<file path="config.mk">
export PLATFORM = ihp-sg13g2
export DESIGN_NAME = stencil_column_window
export DESIGN_NICKNAME = d
export VERILOG_FILES = /design/src/rtl/stencil_pkg.sv /design/src/rtl/column_shift_reg.sv /design/src/rtl/stencil_column_window.sv
export SDC_FILE = /design/constraint.sdc
export NUM_CORES = 1
export LEC_CHECK = 0
export ABC_CLOCK_PERIOD_IN_PS = 1690
export BUFFER_PORTS_ARGS = -buffer_cell sg13g2_buf_2
export CORE_ASPECT_RATIO = 1.4
export CORE_MARGIN = 20
export CORE_UTILIZATION = 56
export CTS_BUF_LIST = sg13g2_buf_4 sg13g2_buf_8
export DETAILED_ROUTE_END_ITERATION = 16
export MAX_ROUTING_LAYER = Metal4
export PLACE_DENSITY = 0.95
export SYNTH_ARGS = -nofsm -noshare
export SYNTH_HDL_FRONTEND = slang
export SYNTH_SLANG_ARGS = --single-unit
</file>
<file path="constraint.sdc">
create_clock -name clk -period 1.69 [get_ports clk]
set_clock_uncertainty 0.1 [all_clocks]
set_input_delay 0.338 -clock clk [delete_from_list [all_inputs] [get_ports clk]]
set_output_delay 0.338 -clock clk [all_outputs]
set_load 0.005 [all_outputs]
</file>
<file path="src/rtl/stencil_pkg.sv">
// Shared types and default sizes for the stencil window path.
// column_t is the unit handed over by the transpose buffer: STENCIL_HEIGHT
// pixels, index 0 being the top row of the strip.
package stencil_pkg;

    localparam int DEF_PIXEL_WIDTH    = 16;
    localparam int DEF_STENCIL_HEIGHT = 2;
    localparam int DEF_STENCIL_WIDTH  = 3;
    localparam int DEF_IMAGE_WIDTH    = 8;

    typedef logic [DEF_PIXEL_WIDTH-1:0] pixel_t;
    typedef pixel_t [DEF_STENCIL_HEIGHT-1:0] column_t;

endpackage

</file>
<file path="src/rtl/column_shift_reg.sv">
// DEPTH-deep shift register of columns.
// Ports:
//   clk      rising-edge clock
//   clr      synchronous clear of every stage
//   shift_en shift the window by one column, col_in entering at the newest end
//   col_in   incoming column
//   window   [0] oldest column, [DEPTH-1] newest column
module column_shift_reg
    import stencil_pkg::*;
#(
    parameter int DEPTH = DEF_STENCIL_WIDTH
) (
    input  logic                 clk,
    input  logic                 clr,
    input  logic                 shift_en,
    input  column_t              col_in,
    output column_t [DEPTH-1:0]  window
);

    always_ff @(posedge clk) begin
        if (clr) begin
            window <= '0;
        end else if (shift_en) begin
            for (int i = 0; i < DEPTH - 1; i++) begin
                window[i] <= window[i+1];
            end
            window[DEPTH-1] <= col_in;
        end
    end

endmodule

</file>
<file path="src/rtl/stencil_column_window.sv">
// Builds STENCIL_HEIGHT x STENCIL_WIDTH stencils from a stream of columns.
// Each accepted column shifts into the window; once STENCIL_WIDTH columns of
// the current strip have arrived, every further accepted column yields a
// registered stencil. Windows never span two strips of IMAGE_WIDTH columns.
// Ports:
//   clk, rst_n     clock, synchronous active-low reset
//   col_pixels     incoming column, [0] top row
//   col_valid      column handshake valid
//   col_ready      column handshake ready (combinational from output side)
//   stencil        window, [0] oldest column, [STENCIL_WIDTH-1] newest
//   stencil_valid  window is complete and offered downstream
//   stencil_ready  downstream accepts the window
//   stencil_last   window ends on the last column of the strip
module stencil_column_window
    import stencil_pkg::*;
#(
    parameter int PIXEL_WIDTH    = DEF_PIXEL_WIDTH,
    parameter int STENCIL_HEIGHT = DEF_STENCIL_HEIGHT,
    parameter int STENCIL_WIDTH  = DEF_STENCIL_WIDTH,
    parameter int IMAGE_WIDTH    = DEF_IMAGE_WIDTH
) (
    input  logic                                                  clk,
    input  logic                                                  rst_n,
    input  logic [STENCIL_HEIGHT-1:0][PIXEL_WIDTH-1:0]            col_pixels,
    input  logic                                                  col_valid,
    output logic                                                  col_ready,
    output logic [STENCIL_WIDTH-1:0][STENCIL_HEIGHT-1:0][PIXEL_WIDTH-1:0] stencil,
    output logic                                                  stencil_valid,
    input  logic                                                  stencil_ready,
    output logic                                                  stencil_last
);

    localparam int CW = $clog2(IMAGE_WIDTH);
    localparam int FW = $clog2(STENCIL_WIDTH + 1);

    logic [CW-1:0]                col_count;
    logic [FW-1:0]                fill_count;
    logic                         accept;
    logic                         strip_end;
    logic                         completes;
    column_t                      col_in;
    column_t [STENCIL_WIDTH-1:0]  window;

    // A held stencil blocks new columns: shifting would corrupt it.
    assign col_ready = !stencil_valid || stencil_ready;
    assign accept    = col_valid && col_ready;
    assign strip_end = (col_count == CW'(IMAGE_WIDTH - 1));
    // True when the column being accepted fills (or keeps full) the window.
    assign completes = (int'(fill_count) + 1 >= STENCIL_WIDTH);

    assign col_in  = col_pixels;
    assign stencil = window;

    column_shift_reg #(
        .DEPTH (STENCIL_WIDTH)
    ) u_shift (
        .clk      (clk),
        .clr      (!rst_n),
        .shift_en (accept),
        .col_in   (col_in),
        .window   (window)
    );

    always_ff @(posedge clk) begin
        if (!rst_n) begin
            col_count     <= '0;
            fill_count    <= '0;
            stencil_valid <= 1'b0;
            stencil_last  <= 1'b0;
        end else if (accept) begin
            if (strip_end) begin
                // Next column starts a fresh strip with an empty window.
                col_count  <= '0;
                fill_count <= '0;
            end else begin
                col_count <= col_count + CW'(1);
                if (fill_count != FW'(STENCIL_WIDTH)) begin
                    fill_count <= fill_count + FW'(1);
                end
            end
            stencil_valid <= completes;
            // The strip's last column always completes a window.
            stencil_last  <= strip_end;
        end else if (stencil_ready) begin
            stencil_valid <= 1'b0;
            stencil_last  <= 1'b0;
        end
    end

endmodule

</file>
<file path="ihp-sg13g2_excerpts/config.mk">
# Some lines of ihp-sg13g2/config.mk
# The design's config.mk overrides what is set with ?=.
export DONT_USE_CELLS += \
sg13g2_lgcp_1 \
sg13g2_sighold \
sg13g2_slgcp_1 \
sg13g2_dfrbp_2
export IO_PLACER_V ?= Metal2
export IO_PLACER_H ?= Metal3
export CORE_MARGIN ?= 17.5
export PLACE_DENSITY ?= 0.65
export MIN_ROUTING_LAYER    ?= Metal2
export MAX_ROUTING_LAYER    ?= Metal5
</file>
<file path="ihp-sg13g2_excerpts/tech.lef">
# Some lines of ihp-sg13g2/lef/sg13g2_tech.lef
LAYER Metal2
  TYPE ROUTING ;
  DIRECTION VERTICAL ;
  PITCH 0.48 ;
  WIDTH 0.20 ;
END Metal2
LAYER Metal3
  TYPE ROUTING ;
  DIRECTION HORIZONTAL ;
  PITCH 0.42 ;
  WIDTH 0.20 ;
END Metal3
LAYER Metal4
  TYPE ROUTING ;
  DIRECTION VERTICAL ;
  PITCH 0.48 ;
  WIDTH 0.20 ;
END Metal4
LAYER Metal5
  TYPE ROUTING ;
  DIRECTION HORIZONTAL ;
  PITCH 0.42 ;
  WIDTH 0.20 ;
END Metal5
# Some lines of ihp-sg13g2/lef/sg13g2_stdcell.lef
SITE CoreSite
  CLASS CORE ;
  SIZE 0.48 BY 3.78 ;
END CoreSite
</file>
<file path="ihp-sg13g2_excerpts/setRC.tcl">
# Some lines of ihp-sg13g2/setRC.tcl
# kohm/um and pF/um, for estimates until the routed wires are extracted.
set_layer_rc -layer Metal2 -resistance 2.53519E-03 -capacitance 1.69121E-04
set_layer_rc -layer Metal3 -resistance 1.54329E-03 -capacitance 1.82832E-04
set_layer_rc -layer Metal4 -resistance 6.31424E-04 -capacitance 1.66454E-04
set_layer_rc -layer Metal5 -resistance 6.84051E-04 -capacitance 8.57431E-05
set_wire_rc -signal -resistance 2.07259E-03 -capacitance 1.73072E-04
set_wire_rc -clock -resistance 2.48603E-03 -capacitance 1.44812E-04
</file>
<file path="ihp-sg13g2_excerpts/cells.lib">
/* Excerpt of the cell library that the flow read, with its values unchanged. Cells: for some kinds
   of gate, the type with the most instances after synthesis of run 1. Some cells of the worst setup
   path after layout of run 1 are included. Some of that path's arcs have their delay table, in
   full. The other tables are samples, cut to their first index points. Other cells, attributes and
   tables are omitted. */
/* ihp-sg13g2/lib/sg13g2_stdcell_typ_1p20V_25C.lib */
library (sg13g2_stdcell_typ_1p20V_25C) {
  delay_model : table_lookup;
  capacitive_load_unit (1,pf);
  leakage_power_unit : "1pW";
  time_unit : "1ns";
  voltage_unit : "1V";
  nom_temperature : 25;
  nom_voltage : 1.2;
  operating_conditions (sg13g2_stdcell_typ_1p20V_25C) {
    process : 1;
    temperature : 25;
    voltage : 1.2;
  }
  power_lut_template (POWER_7x7ds1) {
    variable_1 : input_transition_time;
    variable_2 : total_output_net_capacitance;
  }
  lu_table_template (TIMING_DELAY_7x7ds1) {
    variable_1 : input_net_transition;
    variable_2 : total_output_net_capacitance;
  }
  power_lut_template (passive_POWER_7x1ds1) {
    variable_1 : input_transition_time;
  }
  cell (sg13g2_a21oi_1) {
    area : 9.072;
    cell_leakage_power : 114.477;
    pin (Y) {
      direction : "output";
      function : "!((A1*A2)+B1)";
      internal_power () {
        related_pin : "B1";
        rise_power (POWER_7x7ds1) {
          index_1 ("0.0186, 0.0966");
          index_2 ("0.001, 0.0234");
          values ( \
            "0.00220478, 0.00264468", \
            "0.00214634, 0.00240001" \
          );
        }
      }
    }
    pin (A1) {
      direction : "input";
      capacitance : 0.00301392;
    }
    pin (A2) {
      direction : "input";
      capacitance : 0.00304949;
    }
    pin (B1) {
      direction : "input";
      capacitance : 0.00287829;
    }
  }
  cell (sg13g2_buf_2) {
    area : 9.072;
    pin (X) {
      direction : "output";
      function : "A";
      timing () {
        related_pin : "A";
        timing_sense : positive_unate;
        timing_type : combinational;
        cell_fall (TIMING_DELAY_7x7ds1) {
          index_1 ("0.0186, 0.0966, 0.174, 0.3294, 0.6408, 1.263, 2.5074");
          index_2 ("0.001, 0.0468, 0.078, 0.1296, 0.216, 0.36, 0.6");
          values ( \
            "0.0610477, 0.122568, 0.157706, 0.215185, 0.311077, 0.470558, 0.736255", \
            "0.0973287, 0.160149, 0.195372, 0.252816, 0.348678, 0.508213, 0.773823", \
            "0.121182, 0.185907, 0.221283, 0.278717, 0.374545, 0.533945, 0.799671", \
            "0.154834, 0.224317, 0.259635, 0.317004, 0.4127, 0.572011, 0.837483", \
            "0.200369, 0.278554, 0.314848, 0.371552, 0.466412, 0.625818, 0.890958", \
            "0.25536, 0.348347, 0.386094, 0.442896, 0.537948, 0.696205, 0.961124", \
            "0.323575, 0.436744, 0.478766, 0.539276, 0.635419, 0.794093, 1.05872" \
          );
        }
      }
    }
    pin (A) {
      direction : "input";
      capacitance : 0.00261926;
    }
  }
  cell (sg13g2_dfrbpq_1) {
    area : 48.9888;
    cell_leakage_power : 510.516;
    pin (Q) {
      direction : "output";
      function : "IQ";
      timing () {
        related_pin : "CLK";
        timing_sense : non_unate;
        timing_type : rising_edge;
        cell_rise (TIMING_DELAY_7x7ds1) {
          index_1 ("0.0186, 0.0966, 0.174, 0.3294, 0.6408, 1.263, 2.5074");
          index_2 ("0.001, 0.0234, 0.039, 0.0648, 0.108, 0.18, 0.3");
          values ( \
            "0.156312, 0.221556, 0.264872, 0.336742, 0.456284, 0.655461, 0.98727", \
            "0.193883, 0.259702, 0.303134, 0.374646, 0.494267, 0.693571, 1.02603", \
            "0.219552, 0.28525, 0.328671, 0.400172, 0.519756, 0.718981, 1.05283", \
            "0.258003, 0.323679, 0.367198, 0.438686, 0.558207, 0.75734, 1.0894", \
            "0.313349, 0.378983, 0.422406, 0.494019, 0.613563, 0.812697, 1.14462", \
            "0.389671, 0.455303, 0.498808, 0.570266, 0.689911, 0.889149, 1.22102", \
            "0.492522, 0.55849, 0.601935, 0.673454, 0.793027, 0.992345, 1.32417" \
          );
        }
      }
    }
    pin (CLK) {
      direction : "input";
      capacitance : 0.00276968;
      internal_power () {
        rise_power (passive_POWER_7x1ds1) {
          index_1 ("0.0186, 0.0966");
          values ( \
            "0.0110468, 0.0106605" \
          );
        }
      }
    }
    pin (D) {
      direction : "input";
      capacitance : 0.00141962;
    }
    pin (RESET_B) {
      direction : "input";
      capacitance : 0.00508666;
    }
    ff (IQ,IQN) {
      clear : "RESET_B'";
      clocked_on : "CLK";
      next_state : "D";
    }
  }
  cell (sg13g2_inv_4) {
    area : 10.8864;
    pin (Y) {
      direction : "output";
      function : "!(A)";
      timing () {
        related_pin : "A";
        timing_sense : negative_unate;
        timing_type : combinational;
        cell_fall (TIMING_DELAY_7x7ds1) {
          index_1 ("0.0186, 0.0966, 0.174, 0.3294, 0.6408, 1.263, 2.5074");
          index_2 ("0.001, 0.0936, 0.156, 0.2592, 0.432, 0.72, 1.2");
          values ( \
            "0.0162646, 0.0721143, 0.106943, 0.164463, 0.260761, 0.421334, 0.688736", \
            "0.0319803, 0.117677, 0.155566, 0.214491, 0.310953, 0.471342, 0.73874", \
            "0.0399339, 0.151627, 0.196367, 0.260684, 0.359729, 0.520436, 0.787565", \
            "0.0498548, 0.202455, 0.260076, 0.338028, 0.4494, 0.616963, 0.884761", \
            "0.0632911, 0.277363, 0.355427, 0.458509, 0.59727, 0.791468, 1.07765", \
            "0.0809626, 0.381209, 0.492814, 0.63427, 0.822692, 1.06998, 1.41155", \
            "0.10351, 0.516585, 0.67809, 0.883321, 1.14304, 1.48649, 1.93155" \
          );
        }
      }
    }
    pin (A) {
      direction : "input";
      capacitance : 0.0112211;
    }
  }
  cell (sg13g2_nand3_1) {
    area : 9.072;
    cell_leakage_power : 87.1848;
    pin (Y) {
      direction : "output";
      function : "!(A*B*C)";
    }
    pin (A) {
      direction : "input";
      capacitance : 0.00287977;
    }
    pin (B) {
      direction : "input";
      capacitance : 0.00300949;
    }
    pin (C) {
      direction : "input";
      capacitance : 0.00297917;
    }
  }
  cell (sg13g2_o21ai_1) {
    area : 9.072;
    cell_leakage_power : 126.64;
    pin (Y) {
      direction : "output";
      function : "!((A1+A2)*B1)";
    }
    pin (A1) {
      direction : "input";
      capacitance : 0.00337155;
    }
    pin (A2) {
      direction : "input";
      capacitance : 0.0033406;
    }
    pin (B1) {
      direction : "input";
      capacitance : 0.00320963;
    }
  }
}
</file>
### Cells and area after synthesis of run 1, for the excerpt's cell types

Instances and area
* dfrbpq_1: number 103, area of all instances 5045.8 um2
* a21oi_1: number 99, area of all instances 898.1 um2
* nand3_1: number 99, area of all instances 898.1 um2
* o21ai_1: number 98, area of all instances 889.1 um2
* buf_2: number 16, area of all instances 145.2 um2
* inv_4: number 1, area of all instances 10.9 um2
* types not in the excerpt (18): number 60, area of all instances 566.1 um2
* all cells: number 476, area of all instances 8453.3 um2

### Slew, load and delay along the final worst setup path of run 1

Extracted parasitics: loads include the wires, and delays are computed at the effective capacitance, not at the whole load.

* kind: flip-flop to output port
* clock arrival at the launching flip-flop: 0.2341 ns

Arc by arc
* dfrbpq_1: pins CLK->Q, edges rise->rise, wire delay to the input 0.0000 ns, input slew 0.0320 ns, load 0.0114 pF, arc delay 0.1930 ns, output arrival 0.4271 ns
* nor2b_2: pins B_N->Y, edges rise->rise, wire delay to the input 0.0001 ns, input slew 0.0553 ns, load 0.0366 pF, arc delay 0.2010 ns, output arrival 0.6283 ns
* inv_4: pins A->Y, edges rise->fall, wire delay to the input 0.0011 ns, input slew 0.1648 ns, load 0.0332 pF, arc delay 0.0765 ns, output arrival 0.7059 ns
* buf_2: pins A->X, edges fall->fall, wire delay to the input 0.0004 ns, input slew 0.0555 ns, load 0.0383 pF, arc delay 0.1283 ns, output arrival 0.8346 ns
* buf_2: pins A->X, edges fall->fall, wire delay to the input 0.0008 ns, input slew 0.0712 ns, load 0.0070 pF, arc delay 0.0937 ns, output arrival 0.9290 ns

* data arrival time: 0.9291 ns
* required time: 1.2520 ns
* setup slack: 0.3229 ns

==> results of run 1 <==
==> layout make-up <==
| type | count | area (um2) |
|---|---|---|
| multi-input combinational | 313 | 2879 |
| clock inverter | 9 | 48.99 |
| timing repair buffer | 223 | 1900 |
| inverter | 4 | 29.03 |
| fill | 659 | 3382 |
| sequential | 103 | 5046 |
| tie | 103 | 747.5 |
| clock buffer | 17 | 401.0 |
==> Yosys cell counts, drive strengths merged <==
| library cell | n | area, um2 |
|---|---|---|
| a21o | 1 | 12.70 |
| and2 | 2 | 18.14 |
| and4 | 1 | 14.52 |
| a21oi | 99 | 898.1 |
| and3 | 1 | 12.70 |
| mux2 | 2 | 36.29 |
| nor2 | 3 | 21.77 |
| dfrbpq | 103 | 5046 |
| nand3b | 1 | 12.70 |
| nand2 | 1 | 7.258 |
| inv | 4 | 29.03 |
| nor2b | 2 | 21.77 |
| a221oi | 1 | 14.52 |
| tiehi | 1 | 7.258 |
| nand3 | 99 | 898.1 |
| nand4 | 2 | 21.77 |
| o21ai | 98 | 889.1 |
| buf | 55 | 491.7 |
==> power breakdown <==
| part | internal, mW | total [mW] | switching, mW |
|---|---|---|---|
| Clock | 0.749 | 1.33 | 0.584 |
| Combinational | 0.120 | 0.307 | 0.187 |
| Sequential | 3.40 | 3.44 | 0.0431 |
| Total | 4.27 | 5.08 | 0.814 |
==> registers in the layout, indices dropped and copies added (netlist names) <==
name and flops:
u_shift.window 96, col_count 3, fill_count 2, stencil_last 1
stencil_valid 1
==> metrics by stage <==
| step | instance area, um2 | cells | hold slack (ns) |
|---|---|---|---|
| floorplan | 9194 | 578 | 0.1777 |
| global placement | 10600 | 746 | 0.1893 |
| detailed placement | 10600 | 746 | 0.2020 |
| CTS | 11050 | 772 | 0.1639 |
| global route | 11050 | 772 | 0.1543 |
| finish | 11050 | 772 | 0.1725 |
==> critical path: stages, from the launching register on <==
cell      delay [ns]
dfrbpq_1        0.19
nor2b_2         0.20
inv_4           0.08
buf_2           0.13
buf_2           0.09
==> path summary, 6_finish.rpt <==
kind                                      endpoint  slack (ns)  cells past startpoint
worst max-delay path                     col_ready        0.32                      4
worst min-delay path            u_shift.window[91]        0.17                      3
worst max register to register  u_shift.window[66]        0.42                      5
worst min register to register   u_shift.window[1]        0.21                      2
==> routing by layer <==
metal | GRT usage | vias to the layer above | wire length (um)
Metal3 | 0.1396 | 170 | 7888
Metal1 | - | 2289 | -
Metal4 | 0.001210 | 0 | 780
Metal2 | 0.2786 | 2078 | 10830
Metal5 | - | - | 0
==> cells by family after synthesis <==
logic type / share of synthesized area
mux: 0.004293
compound gates: 0.2146
simple gates: 0.1217
other cells: 0.0008586
flops: 0.5969
buf+inv: 0.06160
==> key figures, run 1 <==
Floorplanning
  – Die X-Extent: about 140 um
  – DIE AREA: approximately 27000 um2
  – CORE AREA: 14430 um2
  – # Taps: 0
  – Site Rows: 37
  – Initial Util: 0.5857
  – Number of placed I/O pins: approximately 140
  – Die height: approximately 190 um

Setup path
  – Critical Path AT: 0.93 ns
  – Crit Path Max Fanout: 8
  – Critical path class: reg2out
  – Crit Reg-Reg Startpoint: stencil_valid
  – Setup crit end kind: primary output
  – Crit path from: stencil_valid
  – Worst Setup Start Kind: flop
  – Worst path required time: approximately 1.3 ns

CTS
  – Worst skew pair latency: approximately 0.24 ns
  – Max Root-Sink Buffers: 2
  – Clock root buffer: buf_8
  – Hold buffers post-CTS: 0
  – Post-CTS setup buffers: 0
  – CTS tree: done
  – CTS Sinks: about 100
  – H-tree depth: 4
  – Cts bufs inserted: 17
  – PostCTS Resize Cnt: 0
  – Clock transition at path regs: approximately 0.030 ns

Timing
  – Final period util: 0.8089
  – Max-fanout violation count: 1
  – Fin. Hold Viols: 0
  – Unrepaired setup endpoints after global routing: no
  – Setup tns final: 0 ns
  – Slew HR: 0.9269
  – Period minus WS final: about 1.4 ns
  – Final WS setup: ~0.32 ns
  – Final Slew Violations: 0
  – Max Fclk: between 0.7 and 0.8 GHz
  – Setup violators final: 0
  – Worst-margin pin slew: 0.1834 ns

Power and ir drop
  – P_leak: ~270 nW
  – VDD IR max: between 4 and 5 mV
  – PwrDens: around 460 nW/um2
  – Total Power: between 5 and 6 mW

Yosys
  – #FFs+latches synth: a little over 100
  – Mean Syn Cell Area: 17.76 um2
  – Yosys warnings: 1
  – Synthesized cell area: between 8000 and 9000 um2
  – Cells after synthesis: approximately 480
  – Seq/Total Area, Yosys: 0.5969
  – Post-synthesis cell type count: 24

Global routing
  – Antenna violations before repair: 0
  – Total track usage: 0.1398
  – Total grt overflow: 0
  – Vias in the first global route: 4480
  – First-pass GRT wire length: 30250 um
  – Largest net degree at the start of global routing: 17

Final layout
  – Post-layout util: 0.7657
  – Layout area overhead: 30.74%
  – Commonest cells after routing, fill and taps aside: buf_2 (137), dfrbpq_1 (103), tiehi (103)
  – Most common cell after layout, fill and taps aside: buf_2
  – Diode count: 0
  – Final #Nets: 801
  – Ratio of cells with drive above 1 in the final layout: 0.2060

Place
  – RePlAce Congestion: between 0.7 and 0.8
  – IO Port Bufs: around 130
  – Detail Placement HPWL: about 16000 um
  – Placement Setup Slack: roughly 0.27 ns

Drt
  – Final wirelength: about 19000 um
  – Number of remaining DRC errors: 0
  – WL per Instance: approximately 25 um
  – Starting DRT DRC Count: approximately 300
  – ANT nets after route: 0
  – Via density: between 5 and 6
  – Routed vias: between 4k and 5k
  – DRT Pass-1 Iters: 4

Worst hold path
  – Worst hold-check path type: in2reg
  – HP Start: col_pixels[27]

Run status
  – Status: complete, but fails checks
  – Violated checks: max-fanout violations

Job
  – Max cap viols: 0
Note: power is estimated with default switching activity, not from simulation.
==> run 2: changes to the inputs <==
--- a/config.mk
+++ b/config.mk
@@ -5,11 +5,12 @@
 export SDC_FILE = /design/constraint.sdc
 export NUM_CORES = 1
 export LEC_CHECK = 0
-export ABC_CLOCK_PERIOD_IN_PS = 1690
+export ABC_AREA = 1
+export ABC_CLOCK_PERIOD_IN_PS = 1300
 export BUFFER_PORTS_ARGS = -buffer_cell sg13g2_buf_2
 export CORE_ASPECT_RATIO = 1.4
 export CORE_MARGIN = 20
-export CORE_UTILIZATION = 56
+export CORE_UTILIZATION = 54
 export CTS_BUF_LIST = sg13g2_buf_4 sg13g2_buf_8
 export DETAILED_ROUTE_END_ITERATION = 16
 export MAX_ROUTING_LAYER = Metal4
==> constraint.sdc (replaced) <==
create_clock -name clk -period 1.3 [get_ports clk]
set_clock_uncertainty 0.1 [all_clocks]
set_input_delay 0.26 -clock clk [delete_from_list [all_inputs] [get_ports clk]]
set_output_delay 0.26 -clock clk [all_outputs]
set_load 0.005 [all_outputs]
==> key figures, run 2 <==
Final layout
  – Regs by FF count: u_shift.window x96, col_count x3, fill_count x2
  – Layout area overhead: 31.95%
  – Most common cell after layout, fill and taps aside: nand2_1
  – Layout fillers: ~630
  – Diode count: 0
  – Max reg flops: 96
  – Commonest cells after routing, fill and taps aside: nand2_1 (189), buf_2 (145), dfrbpq_1 (103), tiehi (103), a21oi_1 (90)
  – Register bank with the most flops: u_shift.window
  – Ratio of cells with drive above 1 in the final layout: 0.2721
  – Non-filler cells, final: around 750
  – Final #Nets: 775

Setup path
  – R2r setup slk: ~0.16 ns
  – Most numerous cell on the critical path: nand2_2
  – CP max stage delay: 0.23 ns
  – CP max stage cell: dfrbpq_1
  – Critical Path AT: between 1 and 1.5 ns
  – Reg2reg path depth: 6
  – Setup crit end kind: flop
  – CP top delay family: simple AND/OR/NAND/NOR gates
  – Reg-to-reg endpoint: u_shift.window[77]
  – Crit Path Max Fanout: 8
  – Buf/Inv on CP: 2
  – Worst path required time: roughly 1.3 ns
  – Worst Setup Start Kind: flop
  – Critical path class: reg2reg
  – Crit Reg-Reg Startpoint: stencil_valid
  – Crit path cell chain: nand2_2 -> nand2_2 -> buf_8 -> buf_1 -> nand2_1 -> a21oi_1

Place
  – IO Port Bufs: ~130
  – Placed Cells: between 700 and 800
  – Detail Placement HPWL: approximately 15000 um
  – RePlAce Congestion: between 0.7 and 0.8

Floorplanning
  – Initial Util: 0.5643
  – DIE AREA: ~27000 um2
  – Die X-Extent: ~140 um
  – CORE AREA: between 10000 and 15000 um2
  – # Taps: 0
  – Number of placed I/O pins: around 140
  – Site Rows: 37
  – Die height: about 190 um

Yosys
  – Commonest cells in the netlist: nand2_1 (189), dfrbpq_1 (103), a21oi_1 (90)
  – Area contributors post-synth: dfrbpq_1 (62%), nand2_1 (17%), a21oi_1 (10%)
  – Cells after synthesis: ~460
  – Dominant register cell in the synthesized netlist: dfrbpq_1
  – Synthesized cell area: about 8000 um2
  – Post-synthesis cell type count: 20
  – Yosys warnings: 1
  – Seq/Total Area, Yosys: 0.6166
  – Count leader, synth: nand2_1
  – #FFs+latches synth: approximately 100
  – Yosys top cell area share: 0.6166
  – Largest area contributor in the synthesized netlist: dfrbpq_1
  – Mean Syn Cell Area: 17.98 um2

Drt
  – WL per Instance: between 20 and 25 um
  – Number of remaining DRC errors: 0
  – ANT nets after route: 0
  – Starting DRT DRC Count: between 200 and 250
  – DRT Pass-1 Iters: 4
  – Via density: 5.269
  – Final wirelength: approximately 18000 um
  – Routed vias: between 3k and 4k

CTS
  – Hold buffers post-CTS: 0
  – CTS Sinks: ~100
  – Post-CTS setup buffers: 0
  – Clock root buffer: buf_8
  – H-tree depth: 4
  – CTS tree: done
  – Clock transition at path regs: roughly 0.03 ns
  – Max Root-Sink Buffers: 2
  – Worst skew pair latency: approximately 0.23 ns
  – Cts bufs inserted: 17
  – PostCTS Resize Cnt: 0

Run status
  – Status: complete, but fails checks
  – Violated checks: max-fanout violations

Timing
  – Hold WS: ~0.099 ns
  – Final Slew Violations: 0
  – Period minus WS final: around 1.1 ns
  – Setup tns final: 0 ns
  – Max-fanout violation count: 1
  – Worst-margin pin slew: ~0.23 ns
  – Fin. Hold Viols: 0
  – Setup violators final: 0
  – Final period util: 0.8778
  – Unrepaired setup endpoints after global routing: no
  – Max Fclk: a little under 0.9 GHz
  – Slew HR: 0.9074

Job
  – Max cap viols: 0

Worst hold path
  – HP Start: col_pixels[27]
  – Endpoint, Worst Hold: u_shift.window[91]
  – Hold path depth: 3
  – Worst hold-check path type: in2reg

Power and ir drop
  – PwrDens: 615.3 nW/um2
  – P_leak: between 300 and 400 nW
  – VDD IR max: 13.03 mV

Global routing
  – Vias in the first global route: around 3.8k
  – Grt peak-use layer: Metal2
  – First-pass GRT wire length: approximately 27000 um
  – Grt Metal3 use: 0.1155
  – Metal4 Use GR: 0.003196
  – Largest net degree at the start of global routing: 17
  – Total track usage: 0.1301
  – Metal2 usage: 0.2772
  – Total grt overflow: 0
  – Antenna violations before repair: 0
==> run 2: worst max-delay path by stage <==
| stage | start | to | slack, ns | cells past startpoint |
|---|---|---|---|---|
| floorplan | stencil_ready | u_shift.window[55] | 0.33 | 8 |
| global placement | stencil_ready | u_shift.window[39] | 0.1 | 8 |
| detailed placement | col_valid | u_shift.window[15] | 0.06 | 7 |
| CTS | stencil_valid | u_shift.window[77] | 0.16 | 6 |
| global route | stencil_valid | u_shift.window[13] | 0.06 | 6 |
| finish | stencil_valid | u_shift.window[77] | 0.16 | 6 |
==> run 2: cell type report <==
type | instances | area, um2 | share of cell area
clock buffer | 17 | 401.0 | 0.03714
inverter | 5 | 34.47 | 0.003193
tie | 103 | 747.5 | 0.06923
sequential | 103 | 5046 | 0.4673
multi-input combinational | 314 | 2584 | 0.2393
clock inverter | 9 | 48.99 | 0.004537
timing repair buffer | 195 | 1936 | 0.1793
==> run 2: cells by family (layout without fill, tap and decap cells) <==
group | count (synthesis) | count (layout) | synth area share
and+or+nand+nor | 213 | 213 | 0.1965
DFF | 103 | 103 | 0.6166
AOI/OAI and AO/OA | 101 | 101 | 0.1193
buffers and inverters | 37 | 226 | 0.06674
other | 1 | 103 | 0.0008869
==> run 2: per-stage QoR <==
step	power [mW]	instance area (um2)	worst slack (ns)	util
finish	6.643	10800	0.1589	0.7446
global route	6.840	10800	0.05750	0.7446
CTS	6.673	10800	0.1641	0.7446
detailed placement	4.940	10350	0.05532	0.7136
global placement	4.917	10350	0.09665	0.7136
floorplan	4.737	8923	0.3283	-
==> run 2: per-layer routing <==
| metal | up-vias | routed length, um |
|---|---|---|
| Metal5 | - | 0 |
| Metal4 | 0 | 779 |
| Metal3 | 119 | 6517 |
| Metal2 | 1794 | 10560 |
| Metal1 | 2018 | - |
==> run 2: tightest hold or removal path: stages <==
cell	delay, ns
buf_2	0.06
nand2_1	0.03
a21oi_1	0.05
==> run 2: power breakdown <==
group	switching [mW]	total, mW	internal, mW
sequential	0.0533	4.47	4.42
combinational	0.241	0.437	0.196
clock	0.762	1.74	0.974
total	1.06	6.64	5.59
